`config.mk`:
```
export PLATFORM = ihp-sg13g2
export DESIGN_NAME = alu
export DESIGN_NICKNAME = d
export VERILOG_FILES = /design/src/rtl/alu.sv
export SDC_FILE = /design/constraint.sdc
export NUM_CORES = 1
export LEC_CHECK = 0
export ABC_AREA = 0
export BUFFER_PORTS_ARGS = -buffer_cell sg13g2_buf_2
export CAP_MARGIN = 20
export CORE_ASPECT_RATIO = 0.9
export CORE_MARGIN = 22
export CORE_UTILIZATION = 47
export DETAILED_ROUTE_END_ITERATION = 8
export PLACE_DENSITY_LB_ADDON = 0.05
export SLEW_MARGIN = 20
export SYNTH_ARGS = -nofsm -noshare
export SYNTH_HDL_FRONTEND = slang
export SYNTH_SLANG_ARGS = --single-unit
```
`constraint.sdc`:
```
create_clock -name clk -period 7 [get_ports clk]
set_input_delay 1.4 -clock clk [delete_from_list [all_inputs] [get_ports clk]]
set_output_delay 1.4 -clock clk [all_outputs]
set_load 0.01 [all_outputs]
```
`src/rtl/alu.sv`:
```
// ---------------------------------------------------------------------------
// alu -- registered arithmetic/logic unit for the execute stage.
//
// The operation is chosen by `control`; when `control` selects an A-type
// instruction, `funct_code` chooses the operation. The result and a zero flag
// are registered on the rising edge of clk. There is one cycle of latency and
// no handshake, so a new operation is accepted every cycle.
//
// Ports:
//   op1        in  WIDTH  first operand (A)
//   op2        in  WIDTH  second operand (B); also the shift/rotate amount
//   funct_code in  4      A-type function select (used only when control=00)
//   control    in  2      operation class from the control unit
//   clk        in  1      system clock, rising edge
//   result     out WIDTH  registered result
//   zero       out 1      registered flag, 1 when result is all zeros
//   rst        in  1      synchronous active-high reset (result=0, zero=1)
//
// The port order is kept as-is so that existing positional instantiations
// still connect correctly.
// ---------------------------------------------------------------------------
module alu #(
    parameter int WIDTH = 8
) (
    input  logic [WIDTH-1:0] op1,
    input  logic [WIDTH-1:0] op2,
    input  logic [3:0]       funct_code,
    input  logic [1:0]       control,
    input  logic             clk,
    output logic [WIDTH-1:0] result,
    output logic             zero,
    input  logic             rst
);

    // Width of a shift/rotate amount that stays inside the operand.
    localparam int SHW = $clog2(WIDTH);

    typedef enum logic [1:0] {
        CTRL_ATYPE = 2'b00,
        CTRL_ADD   = 2'b01,
        CTRL_SUB   = 2'b10,
        CTRL_PASS  = 2'b11
    } ctrl_e;

    typedef enum logic [3:0] {
        FN_MUL = 4'b0001,
        FN_DIV = 4'b0010,
        FN_ROL = 4'b1000,
        FN_ROR = 4'b1001,
        FN_LSL = 4'b1010,
        FN_LSR = 4'b1011,
        FN_OR  = 4'b1100,
        FN_AND = 4'b1101,
        FN_SUB = 4'b1110,
        FN_ADD = 4'b1111
    } funct_e;

    logic [SHW-1:0]     amt;         // in-range part of the shift amount
    logic               shift_big;   // op2 >= WIDTH: logical shifts flush to 0
    logic [2*WIDTH-1:0] rol_wide;
    logic [2*WIDTH-1:0] ror_wide;
    logic [WIDTH-1:0]   atype_result;
    logic [WIDTH-1:0]   next_result;

    assign amt       = op2[SHW-1:0];
    assign shift_big = |op2[WIDTH-1:SHW];

    // Rotates shift a doubled copy of the operand. The bits that fall out of
    // one half reappear in the other half. Rotates use only the low SHW bits
    // of op2, so a rotate by WIDTH+n behaves like a rotate by n.
    assign rol_wide = {op1, op1} << amt;
    assign ror_wide = {op1, op1} >> amt;

    always_comb begin
        // NOTE: assign a default first so that every path of the case drives
        // the output. Any path left undriven would infer a latch.
        atype_result = '0;
        case (funct_code)
            FN_ADD: atype_result = op1 + op2;
            FN_SUB: atype_result = op1 - op2;
            FN_AND: atype_result = op1 & op2;
            FN_OR:  atype_result = op1 | op2;
            FN_MUL: atype_result = op1 * op2;   // low WIDTH bits of the product
            FN_DIV: atype_result = (op2 == '0) ? '1 : (op1 / op2);
            FN_LSL: atype_result = shift_big ? '0 : (op1 << amt);
            FN_LSR: atype_result = shift_big ? '0 : (op1 >> amt);
            FN_ROL: atype_result = rol_wide[2*WIDTH-1:WIDTH];
            FN_ROR: atype_result = ror_wide[WIDTH-1:0];
            default: atype_result = '0;
        endcase
    end

    always_comb begin
        next_result = '0;
        case (control)
            CTRL_ATYPE: next_result = atype_result;
            CTRL_ADD:   next_result = op1 + op2;
            CTRL_SUB:   next_result = op1 - op2;
            CTRL_PASS:  next_result = op2;
            default:    next_result = '0;
        endcase
    end

    // The zero flag comes from the same next value as the result, so both
    // registers always agree with each other.
    always_ff @(posedge clk) begin
        // NOTE: registers use non-blocking assignments. Each register then
        // samples the values from before the edge, so the result does not
        // depend on the order of the statements.
        if (rst) begin
            result <= '0;
            zero   <= 1'b1;
        end else begin
            result <= next_result;
            zero   <= (next_result == '0);
        end
    end

endmodule

```
# [Word level (Yosys, flattened, before mapping)]
# Index checks and enable logic that the tools add are counted.
[word_totals] ff_bits=9 out_inout_bits=9
[op_classes] add_sub_neg=2 n_mul=1 div_mod_pow=1 n_eq_ne=13 shift=4 n_mux=5 bitwise_logic=2 n_reduce_logical=4
[ops] operator="8-bit one-hot mux with 10 select lines" count=1
[ops] operator="4-bit == test, second input constant" count=8
[ops] operator="8-bit one-hot mux with 4 select lines" count=1
[ops] operator="8-bit 2-to-1 mux" count=3
[ops] operator="8-bit logical NOT" count=2
[ops] operator="16-bit by 3-bit << shifter with 16-bit output" count=1
[ops] operator="16-bit by 3-bit right shift with 8-bit output" count=1
[ops] operator="8-bit adder" count=1
[ops] operator="8-bit AND" count=1
[ops] operator="8-bit by 8-bit divider with 8-bit output" count=1
[ops] operator="8-bit by 8-bit multiplier with 8-bit output" count=1
[ops] operator="8-bit bitwise OR" count=1
[ops] operator="8-bit by 3-bit << shifter with 8-bit output" count=1
[ops] operator="8-bit by 3-bit right shift with 8-bit output" count=1
[ops] operator="8-bit subtractor" count=1
[ops] operator="5-bit OR reduction" count=1
[ops] operator="2-bit == test, second input constant" count=2
[ops] operator="4-bit by 1-bit == test with 1-bit output, second input constant" count=1
[ops] operator="4-bit by 2-bit == test with 1-bit output, second input constant" count=1
[ops] operator="2-bit by 1-bit == test with 1-bit output, second input constant" count=1
[ops] operator="2-bit logical NOT" count=1

# [Depth between registers and ports, before layout]
# Gate-level depths: netlist of run 1.
[depth] word_depth=5 ltp_mapped=37 mapped_depth_nobuf=26

# [Least setup slack after synthesis of run 1]
# OpenSTA, ideal clock, no wires.
[synth_path] path_kind="input to register" start="in op2[5]" end="reg zero" setup_ps=126 arrival_ps=5538 path_slack_ps=1337 stages=34 n_path_buf=8 cell_sequence="buf_16 or3_1 buf_4 nor3_2 a221oi_1 buf_4 or3_1 buf_4 a21o_1 a221oi_1 buf_4 o21ai_1 a221oi_1 buf_4 o21ai_1 a221oi_1 nand2_1 a221oi_1 a21o_2 a21oi_2 mux2_1 or4_1 and4_1 a22oi_1 buf_4 or2_1 buf_2 a221oi_1 a22oi_1 and4_1 nor4_1 or4_1 a221oi_1 a21oi_1"
[synth_between] elab_chain_cells=5 word_cells_on_any_way=14 cone_classes="2 x add/sub; 1 x mul; 1 x div; 5 x mux; 2 x bitwise; 3 x reduce/logical"
[synth_rtl] item="start: declaration" line_no="26" rtl="input logic [WIDTH-1:0] op2,"
[synth_rtl] item="8-bit by 8-bit divider with 8-bit output, or another cell as far along" line_no="84" rtl="FN_DIV: atype_result = (op2 == '0) ? '1 : (op1 / op2);"
[synth_rtl] item="8-bit 2-to-1 mux (on tied branches)" line_no="84, 85, 86"
[synth_rtl] item="8-bit one-hot mux with 10 select lines" line_no="78" rtl="case (funct_code)"
[synth_rtl] item="8-bit one-hot mux with 4 select lines *" line_no="95" rtl="case (control)"
[synth_rtl] item="8-bit logical NOT *" line_no="115" rtl="zero <= (next_result == '0);"
[synth_rtl] item="end signal: assignment" line_no="115"
[synth_rtl] item="end: declaration" line_no="31" rtl="output logic zero,"
# Mark *: on every way between the ends. The rest lies on a longest branch, timed or not.
# A chain may end at the register's enable or synchronous reset.

# [Final worst setup path of run 1]
[layout_path] start="in op2[6]" end="reg zero"
# The elaborated chain is that of the path after synthesis.

==> reports/qor.csv, run 1 <==
stage;metric;value;unit
die;Tapcell Cnt;0;
timing;final setup violation count;0;
yosys;synthesized area per cell;10.1;µm²
pwr;Power Internal;226;µW
min_path;hold path startpoint;rst;
timing;crit path time final;6.59;ns
drt;ANT nets after route;0;
pwr;proportion of power drawn by the clock network;10.4;%
yosys;top-area cell type share of the netlist area;11.0;%
flow_run;max-cap viol count;0;
yosys;Netlist cell types;36;
global_routing;largest net degree at the start of global routing;9;
yosys;Seq cells post-synth;9;
placement;DP Wirelength;23.9;mm
worst_setup_path;crit path DAT;6.58;ns
finish;commonest non-fill, non-tap cell in the layout;nand2_1;
timing;pins over their fanout limit;0;
clock_network;# H-tree levels;1;
drt;DR WL/cell;27.1;µm
worst_setup_path;most used cell along the critical path;a221oi_1;
placement;Port Buffers;32;
finish;Final #Nets;1088;
timing;Setup TNS;0;ns
die;Starting Density;48.6;%
worst_setup_path;crit-path max FO;8;
yosys;Synth Cell Area;10300;µm²
clock_network;post_cts resized;0;
yosys;Syn Inst Count;1026;
finish;antenna diode count;0;
worst_setup_path;WS Path Type;in2reg;
global_routing;total gr overflow;0;
worst_setup_path;worst setup path start;op2[6];
global_routing;GRT Total Usage;10.3;%
clock_network;Num Clock Sinks;9;
yosys;Ys Warns;1;
global_routing;global-route wire length before repair;45.0;mm
die;# rows;36;
pwr;leakage;683;nW
pwr;Power per Cell Area;41.4;nW/µm²
global_routing;number of global-route vias before repair;7018;
die;Die ar.;36900;µm²
pwr;PnR Total Power;435;µW
run_status;status;complete, no violations;
timing;period utilization;94.1;%
clock_network;Clock Tree Buf Depth;2;
worst_setup_path;Crit path required time;7.00;ns
finish;Post-Layout Inst Area;10500;µm²
die;core area;21200;µm²
drt;initial DRC count;591;
timing;Hold Vio Cnt, Final;0;
finish;Layout area overhead;1.97;%
placement;DP Area;10400;µm²
die;Die Width;200;µm
clock_network;CTS root buf;buf_8;
pwr;sequential power share;17.6;%
pwr;peak supply drop;0.757;mV
worst_setup_path;CP peak stage delay;0.37;ns
pwr;Comb pwr share;72.0;%
pwr;Switching Share;47.8;%
yosys;Synth area leader;o21ai_1;
clock_network;CTS Buf Count;3;
clock_network;Post-CTS Setup Inserts;0;
drt;First-pass DRT Iterations;4;
die;Die Height;185;µm
placement;routability cong.;0.541;
timing;f_max;152;MHz
yosys;synth top area cells;o21ai_1, nand2_1, xnor2_1, a21oi_1, nor2_1;
yosys;Main synth FF type;dfrbpq_1;
drt;Post-route DRC;0;
worst_setup_path;Slowest-stage cell, CP;a221oi_1;
timing;Slew @ Worst Pin;0.603;ns
drt;via count;7410;
clock_network;CTS tree;done;
global_routing;initial antenna violation count;0;
finish;most frequent cells in the layout;nand2_1, o21ai_1, buf_1, nor2_1, a21oi_1;
clock_network;Clk pin slew, worst setup/hold paths;0.02;ns
timing;RSZ-0062 raised after global routing;false;
finish;layout cell share with drive strength beyond 1;4.42;%
worst_setup_path;CP endpoint kind;register;
drt;final WL;28.8;mm
worst_setup_path;startpoint types;primary input;
timing;max-slew violations;0;
pwr;NetSw;208;µW
drt;vias per cell;6.97;
timing;Worst slew margin;75.9;%
min_path;Hold Crit Class;in2reg;
clock_network;Post-CTS Hold Buffers;0;
die;IO Count;33;
yosys;sequential fraction of the synthesis area;4.28;%
## logic make-up after synthesis
group,share of synthesized area (%)
AND/OR/NAND/NOR,41.8
AO/OA/AOI/OAI,30.1
flip-flops,4.28
other,0.0704
XOR/XNOR,11.5
buffers and inverters,10.8
multiplexers,1.41
## synth_stat cells, drive strengths merged (9+ instances only)
| master | count |
|---|---|
| and3 | 10 |
| a21o | 29 |
| or2 | 24 |
| dfrbpq | 9 |
| nor3 | 31 |
| buf | 107 |
| inv | 31 |
| nor2 | 98 |
| nor2b | 11 |
| a22oi | 25 |
| or3 | 9 |
| a221oi | 34 |
| nand2b | 23 |
| xnor2 | 61 |
| nor4 | 19 |
| xor2 | 21 |
| nand2 | 127 |
| a21oi | 91 |
| o21ai | 125 |
| and2 | 37 |
| and4 | 12 |
| nand4 | 14 |
| nand3 | 54 |
## layer usage
metal	vias to the layer above	global-route usage, %	wire length [µm]
Metal4	17	0.0852	1640
Metal5	-	0	100
Metal2	3469	24.0	13200
Metal3	275	17.7	13900
Metal1	3649	-	-
## worst paths after layout
| path | end | slack [ns] | cells past startpoint |
|---|---|---|---|
| worst max-delay path | zero$_SDFF_PP1_ | 0.41 | 29 |
| worst min-delay path | result[6]$_SDFF_PP0_ | 1.40 | 2 |
## cell type report
class	count	area (µm²)
timing repair buffer	132	1020
inverter	31	169
clock buffer	3	70.8
multi-input combinational	878	8750
tie	9	65.3
sequential	9	441
fill	1428	10700
clock inverter	1	5.44
## registers in the layout (all words and copies together) (netlist names)
register	cells
result	8
zero	1
## metrics by stage
step / hold WS (ns) / setup slack (ns) / utilization (%) / instances
finish: 1.40 / 0.412 / 49.5 / 1063
global route: 1.40 / 0.00395 / 49.5 / 1063
CTS: 1.39 / 0.366 / 49.4 / 1058
detailed placement: 1.53 / 0.247 / 49.0 / 1054
global placement: 1.53 / 0.488 / 49.0 / 1054
floorplan: 1.46 / 1.34 / - / 1034
## critical path, delay by kind of cell
| kind | cells | cell delay [ns] |
|---|---|---|
| buffers and inverters | 3 | 0.38 |
| AOI/OAI and AO/OA | 14 | 3.04 |
| and+or+nand+nor | 12 | 1.75 |
## power by group through the flow
stage	Clock (mW)	Combinational, mW	Sequential, mW
floorplan	0	0.240	0.0784
global placement	0	0.308	0.0772
detailed placement	0	0.306	0.0772
CTS	0.0459	0.308	0.0767
global route	0.0482	0.346	0.0769
finish	0.0453	0.313	0.0766
Note: power is estimated with default switching activity, not from simulation.
==> inputs of run 2 (changes only) <==
==> constraint.sdc (replaced) <==
create_clock -name clk -period 7 [get_ports clk]
set_input_delay 0.7 -clock clk [delete_from_list [all_inputs] [get_ports clk]]
set_output_delay 0.7 -clock clk [all_outputs]
set_load 0.01 [all_outputs]
==> run 2 against run 1 <==
  * Via count decreased by 1.3%
  * Total power decreased by 0.80%
  * Wire length decreased by 0.38%
  * Worst setup slack improved by 0.36 ns
  * Global-route usage decreased by 0.083 points
  * Worst hold slack got worse by 0.70 ns
  * Cell count decreased by 0.66%
  * Combinational power about the same
  * Sequential cell count unchanged
  * Sequential power about the same
  * Cell area decreased by 0.50%
  * Non-clock buffer count decreased by 7
==> reports/qor.csv, run 2 (synthesized netlist as in run 1, its figures left out) <==
stage;metric;value;unit;change
worst_setup_path;worst path bufs/invs;3;;unchanged
timing;Setup TNS;0;ns;unchanged
finish;multi-input logic area;8750;µm²;unchanged
placement;routability cong.;0.549;;was 0.541
global_routing;GRT Total Usage;10.2;%;was 10.3%
worst_setup_path;CP endpoint kind;register;;unchanged
run_status;status;complete, no violations;;unchanged
pwr;peak supply drop;0.972;mV;was 0.757 mV
timing;max-slew violations;0;;unchanged
clock_network;CTS root buf;buf_8;;unchanged
placement;DP Wirelength;23.4;mm;was 23.9 mm
clock_network;CTS Buf Count;3;;unchanged
timing;f_max;161;MHz;was 152 MHz
finish;Layout area overhead;1.46;%;was 1.97%
drt;Post-route DRC;0;;unchanged
worst_setup_path;crit path DAT;6.23;ns;was 6.58 ns
worst_setup_path;WS Path Type;in2reg;;unchanged
timing;final setup violation count;0;;unchanged
placement;Setup Slack @ Placement;0.657;ns;was 0.247 ns
drt;DR WL/cell;27.2;µm;was 27.1 µm
clock_network;Clock Tree Buf Depth;2;;unchanged
drt;via count;7317;;was 7,410
drt;vias per cell;6.93;;was 6.97
die;Die Width;200;µm;unchanged
clock_network;CTS tree;done;;unchanged
drt;final WL;28.7;mm;was 28.8 mm
timing;pins over their fanout limit;0;;unchanged
die;Die ar.;36900;µm²;unchanged
drt;ANT nets after route;0;;unchanged
global_routing;number of global-route vias before repair;6945;;was 7,018
finish;Final #Nets;1081;;was 1,088
die;# rows;36;;unchanged
worst_setup_path;cell family with most CP delay;compound AO/OA/AOI/OAI gates;;unchanged
pwr;Power per Cell Area;41.3;nW/µm²;was 41.4 nW/µm²
drt;initial DRC count;469;;was 591
drt;First-pass DRT Iterations;4;;unchanged
worst_setup_path;CP peak stage delay;0.40;ns;was 0.37 ns
die;core area;21200;µm²;unchanged
timing;Worst slew margin;75.5;%;was 75.9%
worst_setup_path;Crit path required time;7.00;ns;about the same
die;Die Height;185;µm;unchanged
timing;Hold Vio Cnt, Final;0;;unchanged
clock_network;Clk pin slew, worst setup/hold paths;0.02;ns;about the same
finish;biggest regs;result x8, zero x1;;unchanged
global_routing;largest net degree at the start of global routing;9;;unchanged
global_routing;initial antenna violation count;0;;unchanged
clock_network;Num Clock Sinks;9;;unchanged
die;IO Count;33;;unchanged
finish;layout cell share with drive strength beyond 1;4.36;%;was 4.42%
worst_setup_path;most used cell along the critical path;a221oi_1;;unchanged
die;Tapcell Cnt;0;;unchanged
finish;most frequent cells in the layout;nand2_1, o21ai_1, nor2_1, buf_1, a21oi_1;;was nand2_1, o21ai_1, buf_1, nor2_1, a21oi_1
min_path;Hold Crit Class;in2reg;;unchanged
finish;antenna diode count;0;;unchanged
worst_setup_path;Slowest-stage cell, CP;a221oi_1;;unchanged
global_routing;total gr overflow;0;;unchanged
clock_network;Post-CTS Hold Buffers;0;;unchanged
pwr;leakage;690;nW;was 683 nW
global_routing;global-route wire length before repair;44.7;mm;was 45.0 mm
die;Starting Density;48.6;%;unchanged
timing;RSZ-0062 raised after global routing;false;;unchanged
placement;Inst Count DP;1049;;was 1,054
flow_run;max-cap viol count;0;;unchanged
placement;Port Buffers;32;;unchanged
timing;crit path time final;6.23;ns;was 6.59 ns
clock_network;# H-tree levels;1;;unchanged
finish;number of fill cells;1427;;was 1,428
worst_setup_path;crit-path max FO;8;;unchanged
timing;Final WS setup;0.771;ns;was 0.412 ns
worst_setup_path;startpoint types;primary input;;unchanged
finish;commonest non-fill, non-tap cell in the layout;nand2_1;;unchanged
timing;period utilization;89.0;%;was 94.1%
timing;hold slack;0.700;ns;was 1.40 ns
finish;Top reg by flops;result;;unchanged
finish;Layout Cells excl Fill;1056;;was 1,063
finish;max reg flops;8;;unchanged
finish;Reg area;441;µm²;unchanged
timing;Slew @ Worst Pin;0.615;ns;was 0.603 ns
-- run 2: metrics by stage --
stage	power, mW	instance area [µm²]	utilization (%)
6_report	0.432	10500	49.3
5_1_grt	0.467	10500	49.3
4_1_cts	0.428	10400	49.2
3_5_place_dp	0.382	10400	48.8
3_3_place_gp	0.384	10400	48.8
2_1_floorplan	0.318	10400	-
-- run 2: metal layers --
metal | GRT usage, % | vias up | wire length, µm
Metal5 | 0 | - | 44
Metal2 | 23.7 | 3394 | 13300
Metal1 | - | 3629 | -
Metal4 | 0.110 | 4 | 1500
Metal3 | 17.6 | 290 | 13900
-- run 2: power by group --
part,switching [mW],internal [mW]
combinational,0.193,0.117
sequential,0.000654,0.0760
clock,0.0126,0.0319
-- run 2: path summary, 6_finish.rpt --
kind              slack (ns)  depth (start not counted)    from                   end
setup / recovery        0.77                         29  op2[2]       zero$_SDFF_PP1_
hold / removal          0.70                          2     rst  result[6]$_SDFF_PP0_
-- run 2: area by class of cell --
class / count / share of cell area [%]
clock buffers: 3 / 0.676
clock inverters: 1 / 0.0520
inverters: 31 / 1.61
multi-input cells: 878 / 83.6
flip-flops and latches: 9 / 4.21
tie cells: 9 / 0.624
repair buffers: 125 / 9.22
-- run 2: repair_timing --
| action | in CTS | in global routing |
|---|---|---|
| setup buffers | 0 | 3 |
| setup endpoints to repair | 0 | 1 |
| gates resized for setup | 0 | 0 |
